$ cat src/rtl/link_pkg.sv
// Shared definitions for the serial-link transmit trainer and its receive-side
// counterpart: FSM state encoding and the nibbles used to build training words.
package link_pkg;

  typedef enum logic [1:0] {
    IDLE,
    TRAIN,
    GUARD,
    DATA
  } tx_state_e;

  localparam logic [3:0] NIB_5 = 4'h5;
  localparam logic [3:0] NIB_A = 4'hA;

endpackage

$ cat src/rtl/link_pat_gen.sv
// Training word generator: alternates PAT_A (0x55..) and PAT_B (0xAA..).
// The phase register restarts at PAT_A on clear, and flips on each advance.
module link_pat_gen
  import link_pkg::*;
#(
  parameter int W = 128
) (
  input  logic         clock,
  input  logic         reset,
  input  logic         clear,
  input  logic         advance,
  output logic [0:W-1] word,
  output logic         phase_is_b
);

  localparam logic [0:W-1] PAT_A = {(W/4){NIB_5}};
  localparam logic [0:W-1] PAT_B = {(W/4){NIB_A}};

  // Phase toggles once per emitted word; clear wins so every restart begins on PAT_A
  always_ff @(posedge clock) begin
    if (reset || clear) begin
      phase_is_b <= 1'b0;
    end else if (advance) begin
      phase_is_b <= ~phase_is_b;
    end
  end

  // Word is a pure function of the phase so the top can register it directly
  always_comb begin
    word = phase_is_b ? PAT_B : PAT_A;
  end

endmodule

$ cat src/rtl/link_tx_train.sv
// Transmit-side link trainer. Sends alternating training words until the far
// end reports lock, then guard words, then user data via valid/ready.
// Optional feature: define LINK_TX_RETRAIN_EN to fall back to TRAIN when the
// far-end lock is lost for two consecutive cycles while in DATA.
module link_tx_train
  import link_pkg::*;
#(
  parameter int           W           = 128,
  parameter int           TRAIN_MIN   = 64,
  parameter int           GUARD_WORDS = 8,
  parameter int           TIMEOUT     = 4096,
  parameter logic [0:W-1] IDLE_WORD   = '0
) (
  input  logic         clock,
  input  logic         reset,
  input  logic         start,
  input  logic         remote_aligned,
  input  logic [0:W-1] in_data,
  input  logic         in_valid,
  output logic         in_ready,
  output logic [0:W-1] odata,
  output logic         training,
  output logic         link_up,
  output logic         train_fail
);

  localparam int WCW = $clog2(TRAIN_MIN + 1);
  localparam int TOW = $clog2(TIMEOUT);
  localparam int GCW = $clog2(GUARD_WORDS);

  localparam logic [WCW-1:0] TRAIN_MIN_C  = WCW'(TRAIN_MIN);
  localparam logic [TOW-1:0] TIMEOUT_LAST = TOW'(TIMEOUT - 1);
  localparam logic [GCW-1:0] GUARD_LAST   = GCW'(GUARD_WORDS - 1);

  tx_state_e      state;
  logic [WCW-1:0] word_cnt;
  logic [WCW-1:0] word_cnt_inc;
  logic [TOW-1:0] to_cnt;
  logic [GCW-1:0] guard_cnt;
  logic [0:W-1]   pat_word;
  logic           pat_is_b;
  logic           pat_clear;
  logic           pat_advance;
  logic           in_tg;
  logic           train_exit;
  logic           guard_last;
  logic           accept;
  logic           retrain_now;

  link_pat_gen #(
    .W(W)
  ) u_pat_gen (
    .clock      (clock),
    .reset      (reset),
    .clear      (pat_clear),
    .advance    (pat_advance),
    .word       (pat_word),
    .phase_is_b (pat_is_b)
  );

  // Next-step decisions shared by the FSM and the pattern generator controls
  always_comb begin
    word_cnt_inc = (word_cnt == TRAIN_MIN_C) ? word_cnt : word_cnt + 1'b1;
    in_tg        = (state == TRAIN) || (state == GUARD);
    train_exit   = (state == TRAIN) && (word_cnt_inc == TRAIN_MIN_C) &&
                   remote_aligned && pat_is_b;
    guard_last   = (state == GUARD) && (guard_cnt == GUARD_LAST);
    accept       = (state == DATA) && in_ready && in_valid;
    pat_advance  = start && in_tg;
    pat_clear    = !start || !in_tg || guard_last;
  end

`ifdef LINK_TX_RETRAIN_EN
  logic lost_q;

  // Remembers that lock was missing last cycle while in DATA
  always_ff @(posedge clock) begin
    if (reset || !start || (state != DATA) || retrain_now) begin
      lost_q <= 1'b0;
    end else begin
      lost_q <= !remote_aligned;
    end
  end

  // Second consecutive missing-lock sample in DATA sends the link back to TRAIN
  always_comb begin
    retrain_now = (state == DATA) && !remote_aligned && lost_q;
  end
`else
  // Without retraining, DATA is only left through start=0 or reset
  always_comb begin
    retrain_now = 1'b0;
  end
`endif

  // Main FSM with registered outputs; start=0 forces idle ahead of everything else
  always_ff @(posedge clock) begin
    if (reset || !start) begin
      state      <= IDLE;
      odata      <= '0;
      in_ready   <= 1'b0;
      training   <= 1'b0;
      link_up    <= 1'b0;
      train_fail <= 1'b0;
      word_cnt   <= '0;
      to_cnt     <= '0;
      guard_cnt  <= '0;
    end else begin
      train_fail <= 1'b0;
      case (state)
        IDLE: begin
          state     <= TRAIN;
          odata     <= '0;
          in_ready  <= 1'b0;
          training  <= 1'b0;
          link_up   <= 1'b0;
          word_cnt  <= '0;
          to_cnt    <= '0;
          guard_cnt <= '0;
        end
        TRAIN: begin
          odata    <= pat_word;
          training <= 1'b1;
          link_up  <= 1'b0;
          in_ready <= 1'b0;
          if (train_exit) begin
            state     <= GUARD;
            word_cnt  <= '0;
            to_cnt    <= '0;
            guard_cnt <= '0;
          end else begin
            word_cnt <= word_cnt_inc;
            if (to_cnt == TIMEOUT_LAST) begin
              train_fail <= 1'b1;
              to_cnt     <= '0;
            end else begin
              to_cnt <= to_cnt + 1'b1;
            end
          end
        end
        GUARD: begin
          odata    <= pat_word;
          training <= 1'b1;
          if (guard_last) begin
            state     <= DATA;
            guard_cnt <= '0;
          end else begin
            guard_cnt <= guard_cnt + 1'b1;
          end
        end
        DATA: begin
          // A handshake that completes on the retrain edge is still forwarded
          odata    <= accept ? in_data : IDLE_WORD;
          training <= 1'b0;
          if (retrain_now) begin
            state    <= TRAIN;
            link_up  <= 1'b0;
            in_ready <= 1'b0;
          end else begin
            link_up  <= 1'b1;
            in_ready <= 1'b1;
          end
        end
        default: begin
          state <= IDLE;
          odata <= '0;
        end
      endcase
    end
  end

endmodule

$ cat config.mk
export PLATFORM = ihp-sg13g2
export DESIGN_NAME = link_tx_train
export DESIGN_NICKNAME = d
export VERILOG_FILES = /design/src/rtl/link_pkg.sv /design/src/rtl/link_pat_gen.sv /design/src/rtl/link_tx_train.sv
export SDC_FILE = /design/constraint.sdc
export NUM_CORES = 1
export LEC_CHECK = 0
export ABC_CLOCK_PERIOD_IN_PS = 3400
export BUFFER_PORTS_ARGS = -buffer_cell sg13g2_buf_2
export CORE_ASPECT_RATIO = 2
export CORE_MARGIN = 24
export CORE_UTILIZATION = 25
export DETAILED_ROUTE_END_ITERATION = 10
export PLACE_DENSITY = 0.41
export SLEW_MARGIN = 5
export SYNTH_ARGS = -nofsm -noshare
export SYNTH_HDL_FRONTEND = slang
export SYNTH_HIERARCHICAL = 1
export SYNTH_SLANG_ARGS = --single-unit
$ cat constraint.sdc
create_clock -name clock -period 3.4 [get_ports clock]
set_input_delay 0.51 -clock clock [delete_from_list [all_inputs] [get_ports clock]]
set_output_delay 0.51 -clock clock [all_outputs]
set_load 0.01 [all_outputs]
==> impl_metrics.ini, run 1 <==
[route]
drt-vias-per-instance = 4.83
detailroute.via_count = 5406
finalWirelength_mm = 34.1
wl_per_cell_um = 30.5
initialDrtViolationCount = 195
firstDrtPassIters = 4
postRouteAntennaNets = 0
remaining_drc_errors = 0

[synthesis]
synth_top_cell_by_area = dfrbpq_1
syn_inst = 742
yosys_cell_types = 35
synth.area.top_cells = dfrbpq_1, a22oi_1, buf_1
ys_seq_elements = 156
post_synthesis_cell_area_um2 = 12800
ys.flop_type = dfrbpq_1
synth_warnings = 4
yosysTopAreaCellShare = 0.595
yosys.cell_count.top_type = dfrbpq_1
seq_area_frac_synth = 0.595
syn_area_per_cell_um2 = 17.3
most_used_standard_cells_in_the_synthesized_netlist = dfrbpq_1, inv_1, a22oi_1

[cts]
htree_num_levels = 5
numClockSinks = 156
post_cts_hold_buffer_count = 0
postCtsSetupRepairBufs = 0
path_clk_slew_ns = 0.02
cts-resized-gates = 0
tritoncts = built
clkLatencyLatePin_ns = 0.30
clock_tree.root_cell = buf_16
max-clock-path-buffers = 3
cts-buffers-inserted = 49

[worst_setup_path]
timing.critical_path.required_ns = 3.57
worstSetupEndpointType = register
setup.worst_path.class = register to register
startpoint_type = register
worstPathMaxFanout = 8
worstRegToRegCells = 9
arrival_time_at_the_worst_endpoint_ns = 2.20
reg_to_reg_endpoint = odata[36]
worst_r2r_startpoint = state[1]
rrSetupSlack_ns = 1.37

[sta]
setup_total_negative_slack_ns = 0
fmaxAchievable_mhz = 492
rsz0062_at_grt = no
layout_min_cycle_time_ns = 2.03
fin_hold_ws_ns = 0.322
slew_viol_final = 0
timing.slew.headroom = 0.788
final_count_of_negative_setup_slack_endpoints = 0
fanout_violations = 1
fin_crit_sh = 0.598
final.setup_skew_ns = 0.0120
worst-slew-pin-transition_ns = 0.532
finalHoldViolations = 0

[placed_design]
port_buffers = 264
gp_routability_congestion = 0.550
post-dp-hpwl_mm = 27.8
place_area_um2 = 15300

[layout]
layout.cell_area.non_filler_um2 = 17600
antenna-diode-count = 0
syn2layout_area_growth_pct = 36.8
nets = 1250
layout-drive-gt1-share = 0.290

[hold_path]
hp-class = register to register
hold_path.startpoint = to_cnt[11]
hold-path-endpoint = to_cnt[11]
hold_path_depth = 2

[die]
chip_height_um = 369
core-area_um2 = 50800
dieWidth_um = 208
die_area_um2 = 76800
placement_rows = 84
initial_util = 0.253
well_tap_count = 0
io_pins = 265

[power]
peakVddDrop_uv = 3310
static-leakage-power_uw = 2.17
cellPowerDensity_nw_per_um2 = 315

[global_route]
grt_antenna_before_repair = 0
grt_use_total = 0.0582
grt_pass1_wl_mm = 47.4
grt_max_degree = 17
grt_remaining_overflow = 0
via_count_of_the_first_global_routing_pass = 5685

[flow_run]
max-cap-violations = 0

[run_status]
run_status = finished, violations left
failed_checks = max-fanout violations
## critical path: stages, from the launching register on
cell and delay, ns:
dfrbpq_1 0.24, buf_1 0.17, nand2b_2 0.21, a21oi_2 0.11
nor2b_1 0.46, buf_4 0.27, buf_1 0.17, buf_1 0.16
a22oi_1 0.09, inv_1 0.04
## worst max path at each step
stage | start | to | depth (start not counted)
floorplan | u_pat_gen/phase_is_b | odata[75] | 4
global placement | state[1] | odata[36] | 9
detailed placement | state[1] | odata[62] | 9
CTS | state[1] | odata[62] | 9
global route | state[1] | odata[16] | 9
finish | state[1] | odata[36] | 9
## logic make-up (layout without fill, tap and decap cells)
logic type	Yosys count	count (layout)	synth area share
flip-flops	156	156	0.595
XOR/XNOR	5	5	0.00565
AND/OR/NAND/NOR	96	96	0.0707
multiplexers	1	1	0.00141
buffers and inverters	308	531	0.182
other	2	156	0.00113
AO/OA/AOI/OAI	174	174	0.144
## power by group
group	switching [uW]	total [uW]	internal [uW]
registers	6.13	2530	2530
logic	85.0	155	69.6
clock network	759	2850	2090
## state kept, by name, summed over array words and instances (netlist names)
register              cells
guard_cnt                 3
link_up                   1
odata                   128
state                     2
to_cnt                   12
train_fail                1
training                  1
u_pat_gen/phase_is_b      1
word_cnt                  7
## area by class of cell
class | count | area (um2)
fill | 3352 | 33200
sequential | 156 | 7640
timing repair buffer | 340 | 2960
multi-input combinational | 276 | 2850
clock buffer | 49 | 2220
tie | 156 | 1130
inverter | 138 | 751
clock inverter | 4 | 21.8
## per-stage QoR
step | std cells | total power, uW | utilization | worst slack, ns
finish | 1119 | 5540 | 0.346 | 1.37
global route | 1119 | 5700 | 0.346 | 1.10
CTS | 1119 | 5590 | 0.346 | 1.26
detailed placement | 1066 | 2700 | 0.302 | 1.29
global placement | 1066 | 2700 | 0.302 | 1.32
floorplan | 896 | 2630 | - | 1.72
## placed cells by master, fill, tap and decap left out
cell and count:
mux2_1 1, nand3_1 8, nand2_1 15, a21oi_2 1, inv_1 142, buf_2 266, nor2b_1 5, nand2b_2 2
and4_1 2, nand2_2 1, buf_1 73, nor4_2 2, and3_1 1, a21o_1 3, and2_1 7, tiehi 156
nand2b_1 2, o21ai_1 14, a221oi_1 1, nor4_1 1, or4_1 2, nor2_1 21, nand3b_1 1, buf_16 49
xnor2_1 5, a22oi_1 137, or2_1 1, nand4_1 7, buf_4 1, dfrbpq_1 156, a21oi_1 18, or3_2 1
nor3_1 15, nor3_2 2
## routing by layer
layer / up-vias / wire length [um] / track usage
Metal1: 3069 / - / -
Metal2: 2309 / 18600 / 0.146
Metal3: 28 / 15400 / 0.0918
Metal4: 0 / 97 / 0
Metal5: - / 0 / 0
No activity file was read; power rests on OpenSTA's default activity.
==> run 2: changes to the inputs <==
ABC_AREA = 1   (was default)
ABC_CLOCK_PERIOD_IN_PS = 1600   (was 3400)
PLACE_DENSITY = 0.43   (was 0.41)
clock period = 1.6 ns   (was 3.4 ns; I/O delays follow)
==> impl_metrics.ini, run 2 <==
[die]
chip_height_um = 369
placement_rows = 84
io_pins = 265
core-area_um2 = 50900
die_area_um2 = 77100
dieWidth_um = 209
well_tap_count = 0
initial_util = 0.254

[worst_setup_path]
worstPathMaxFanout = 8
worstSetupEndpointType = register
crit_path_end = to_cnt[1]
critPathLaunch = word_cnt[0]
arrival_time_at_the_worst_endpoint_ns = 1.63
reg_to_reg_endpoint = to_cnt[1]
startpoint_type = register
worstRegToRegCells = 11
worst_r2r_startpoint = word_cnt[0]
setup.worst_path.class = register to register
rrSetupSlack_ns = 0.15
timing.critical_path.required_ns = 1.77

[route]
initialDrtViolationCount = 191
wl_metal2_mm = 17.8
remaining_drc_errors = 0
detailroute.via_count = 5647
wl_metal3_mm = 15.7
metal4RoutedLength_um = 180
drt-vias-per-instance = 4.49
finalWirelength_mm = 33.6
postRouteAntennaNets = 0
firstDrtPassIters = 4
wl_per_cell_um = 26.7

[global_route]
grt_antenna_before_repair = 0
grt_use_total = 0.0580
grt_max_degree = 17
via_count_of_the_first_global_routing_pass = 6051
grt_remaining_overflow = 0
grt_pass1_wl_mm = 47.3

[synthesis]
yosys_cell_types = 26
seq_area_frac_synth = 0.592
yosysTopAreaCellShare = 0.592
ys.flop_type = dfrbpq_1
ys_seq_elements = 156
synth_top_cell_by_area = dfrbpq_1
syn_area_per_cell_um2 = 15.2
most_used_standard_cells_in_the_synthesized_netlist = dfrbpq_1, nand2_1, inv_1
post_synthesis_cell_area_um2 = 12900
yosys.cell_count.top_type = dfrbpq_1
synth.area.top_cells = dfrbpq_1, o21ai_1, nand2_1
syn_inst = 852
synth_warnings = 4

[placed_design]
dp.cells = 1204
post-dp-hpwl_mm = 27.4
gp_routability_congestion = 0.532
port_buffers = 264
place_area_um2 = 16000
dp_worst_setup_slack_ns = 0.138

[power]
peakVddDrop_uv = 6920
power.total_uw = 11800
cellPowerDensity_nw_per_um2 = 645
static-leakage-power_uw = 2.13

[sta]
slew_viol_final = 0
layout_min_cycle_time_ns = 1.45
rsz0062_at_grt = no
fin_crit_sh = 0.908
fmaxAchievable_mhz = 689
final.setup_skew_ns = 0.00553
worst-slew-pin-transition_ns = 0.298
finalHoldViolations = 0
setup_total_negative_slack_ns = 0
fanout_violations = 1
post-route-worst-setup-slack_ns = 0.148
final_count_of_negative_setup_slack_endpoints = 0
timing.slew.headroom = 0.881

[cts]
htree_num_levels = 5
clock_tree.root_cell = buf_16
path_clk_slew_ns = 0.02
tritoncts = built
max-clock-path-buffers = 3
cts-buffers-inserted = 49
postCtsSetupRepairBufs = 0
numClockSinks = 156
clkLatencyLatePin_ns = 0.30

[run_status]
run_status = finished, violations left
failed_checks = max-fanout violations

[layout]
post_layout_nonfiller_instances = 1257
syn2layout_area_growth_pct = 41.4
layout-drive-gt1-share = 0.272
largest_register_ff_count = 128
most-common-layout-cells = buf_2, dfrbpq_1, tiehi
largest_registers = odata x128, to_cnt x12, word_cnt x7
nets = 1388
sequential_cell_area_um2 = 7640
max_flop_register = odata
multi_input_area_um2 = 3230
layout.cell_area.non_filler_um2 = 18300
n_fill_cell = 3446
antenna-diode-count = 0
layout_commonest_cell = buf_2

[flow_run]
max-cap-violations = 0

[hold_path]
hp-class = input port to register
-- run 2: timing repair --
action,CTS,global route
gates resized for setup,0,2
hold buffers,0,0
setup endpoints to repair,0,9
-- run 2: kinds of logic after synthesis --
logic type / Yosys count / share of synthesized area
and+or+nand+nor: 208 / 0.124
buffers and inverters: 314 / 0.158
DFF: 156 / 0.592
xor gates and xnor gates: 8 / 0.00899
AOI/OAI and AO/OA: 164 / 0.117
other: 2 / 0.00112
-- run 2: routing by layer --
metal	up-vias	global-route usage	share of wire
Metal5	-	0	0
Metal4	0	0	0.0054
Metal3	31	0.0955	0.47
Metal2	2338	0.140	0.53
Metal1	3278	-	-
-- run 2: worst max-delay path: stages (launching register included) --
cell and delay, ns:
dfrbpq_1 0.21, nand2_1 0.12, nor2_2 0.11, nand4_1 0.17, xnor2_1 0.15, nand2_1 0.08
nand2_1 0.05, nand2_1 0.12, buf_1 0.12, buf_8 0.09, a22oi_1 0.07, nor2_1 0.04
-- run 2: cell type report --
class	instances	area share
sequential	156	0.418
tie	156	0.0620
timing repair buffer	359	0.174
clock buffer	49	0.122
multi-input combinational	380	0.177
inverter	153	0.0461
clock inverter	4	0.00119
-- run 2: how the worst min path moves through the flow --
stage	startpoint	end	slack [ns]	depth (start not counted)
floorplan	to_cnt[11]	train_fail	0.28	2
global placement	to_cnt[11]	train_fail	0.29	2
detailed placement	to_cnt[11]	train_fail	0.30	2
CTS	in_data[34]	odata[34]	0.07	3
global route	in_data[47]	odata[47]	0.07	3
finish	in_data[112]	odata[112]	0.12	3
-- run 2: power by group --
part | switching [uW] | internal (uW) | total, uW
combinational | 198 | 156 | 354
clock | 1610 | 4440 | 6050
sequential | 10.9 | 5370 | 5380
total | 1820 | 9960 | 11800
-- run 2: stage by stage --
| step | hold WS (ns) | utilization |
|---|---|---|
| 6_report | 0.117 | 0.359 |
| 3_3_place_gp | 0.291 | 0.315 |
| 5_1_grt | 0.0702 | 0.359 |
| 2_1_floorplan | 0.277 | - |
| 3_5_place_dp | 0.303 | 0.315 |
| 4_1_cts | 0.0675 | 0.359 |
==> run 3: changes to the inputs <==
CELL_PAD_IN_SITES_DETAIL_PLACEMENT = 1   (was default)
CELL_PAD_IN_SITES_GLOBAL_PLACEMENT = 2   (was default)
PLACE_DENSITY = 0.66   (was 0.43)
SKIP_LAST_GASP = 1   (was default)
==> impl_metrics.ini, run 3 (synthesized netlist as in run 2, its figures left out) <==
[run_status]
run_status = finished, violations left
failed_checks = max-fanout violations

[die]
well_tap_count = 0
io_pins = 265
placement_rows = 84
chip_height_um = 369
die_area_um2 = 77100
core-area_um2 = 50900
initial_util = 0.254
dieWidth_um = 209

[global_route]
grt_remaining_overflow = 0
grt_pass1_wl_mm = 48.5
grt_use_total = 0.0591
grt_antenna_before_repair = 0
via_count_of_the_first_global_routing_pass = 6287
grt_max_degree = 17

[route]
detailroute.via_count = 5656
remaining_drc_errors = 0
drt-vias-per-instance = 4.51
postRouteAntennaNets = 0
finalWirelength_mm = 34.4
firstDrtPassIters = 4
wl_per_cell_um = 27.4
initialDrtViolationCount = 248

[worst_setup_path]
crit_path_end = state[0]
worst_r2r_startpoint = word_cnt[0]
worstRegToRegCells = 9
rrSetupSlack_ns = 0.22
arrival_time_at_the_worst_endpoint_ns = 1.55
worst_path_max_delay_cell = nand3_1
reg_to_reg_endpoint = state[0]
cpLargestDelayFamily = simple AND/OR/NAND/NOR gates
startpoint_type = register
timing.critical_path.depth = 9
setup.worst_path.class = register to register
cp_num_buf_inv = 1
cp_cell_sequence = nand2_1 -> nor2_1 -> nand4_1 -> xnor2_1 -> nand2_1 -> nand2_1 -> nand3_1 -> inv_1 -> a21oi_1
worstSetupEndpointType = register
worstPathMaxFanout = 4
critPathLaunch = word_cnt[0]
timing.critical_path.required_ns = 1.76
worst_path_largest_cell_delay_ns = 0.21
crit_top_cell = nand2_1

[sta]
post-route-worst-setup-slack_ns = 0.218
worst-slew-pin-transition_ns = 0.227
final.setup_skew_ns = 0.00953
setup_total_negative_slack_ns = 0
final_count_of_negative_setup_slack_endpoints = 0
fin_hold_ws_ns = 0.117
layout_min_cycle_time_ns = 1.38
fin_crit_sh = 0.864
slew_viol_final = 0
fmaxAchievable_mhz = 723
fanout_violations = 1
timing.slew.headroom = 0.910
finalHoldViolations = 0
rsz0062_at_grt = no

[placed_design]
place_area_um2 = 16000
post-dp-hpwl_mm = 28.6
port_buffers = 264
dp_worst_setup_slack_ns = 0.116
gp_routability_congestion = 0.543

[power]
power_frac_seq = 0.457
power.switching_uw = 1820
cellInternalPower_uw = 9960
cellPowerDensity_nw_per_um2 = 645
peakVddDrop_uv = 11700
power.share.clock = 0.513
power.share.combinational = 0.030
netSwitchingFraction = 0.154
static-leakage-power_uw = 2.05

[hold_path]
hp-class = input port to register
hold_path_depth = 3

[layout]
layout_commonest_cell = buf_2
antenna-diode-count = 0
most-common-layout-cells = buf_2, dfrbpq_1, tiehi
syn2layout_area_growth_pct = 41.4
largest_registers = odata x128, to_cnt x12, word_cnt x7
max_flop_register = odata
layout-drive-gt1-share = 0.276
layout.cell_area.non_filler_um2 = 18300
nets = 1385
largest_register_ff_count = 128

[flow_run]
max-cap-violations = 0

[cts]
cts-buffers-inserted = 49
htree_num_levels = 5
numClockSinks = 156
max-clock-path-buffers = 3
clkLatencyLatePin_ns = 0.30
path_clk_slew_ns = 0.02
clock_tree.root_cell = buf_16
tritoncts = built
## run 3: through the flow
stage                     total power, uW  instances   util
after floorplan                      5570       1006      -
after global placement               5770       1200  0.315
after detailed placement             5770       1200  0.315
after CTS                           11900       1253  0.359
after global routing                12100       1254  0.359
final                               11800       1254  0.359
## run 3: metal layers
layer / vias to the layer above / GRT usage / wire, um / part of all wire
Metal1: 3261 / - / - / -
Metal2: 2385 / 0.142 / 18100 / 0.53
Metal3: 10 / 0.0979 / 16200 / 0.47
Metal4: 0 / 0 / 60 / 0.0017
Metal5: - / 0 / 0 / 0
## run 3: area by class of cell
type                            count  area [um2]
Sequential cell                   156        7640
Clock buffer                       49        2220
Clock inverter                      4        21.8
Fill cell                        3687       32600
Tie cell                          156        1130
Multi-Input combinational cell    380        3230
Inverter                          153         842
Timing Repair Buffer              356        3180
## run 3: power groups by stage
stage / registers, uW / clock network [uW] / logic (uW)
after floorplan: 5420 / 0 / 143
final: 5380 / 6040 / 357
after CTS: 5380 / 6160 / 361
after detailed placement: 5410 / 0 / 359
after global placement: 5410 / 0 / 358
after global routing: 5380 / 6340 / 410
## run 3: repair_timing
action | 4_1_cts | 5_1_grt
setup endpoints to repair | 0 | 6
resized for setup | 0 | 2
setup buffers | 0 | 1
hold buffers | 0 | 0
## run 3: worst min-delay path by stage
stage               slack [ns]    startpoint    endpoint
floorplan                 0.28    to_cnt[11]  train_fail
global placement          0.29    to_cnt[11]  train_fail
detailed placement        0.29    to_cnt[11]  train_fail
CTS                       0.06   in_data[94]   odata[94]
global route              0.07  in_data[111]  odata[111]
finish                    0.12   in_data[94]   odata[94]
## run 3: worst reg2reg max path, delay by kind of cell (launching register included)
kind / cells / stage delay, ns
DFF: 1 / 0.20
xor gates and xnor gates: 1 / 0.14
buffers and inverters: 1 / 0.09
AOI/OAI and AO/OA: 1 / 0.06
and+or+nand+nor: 6 / 0.76
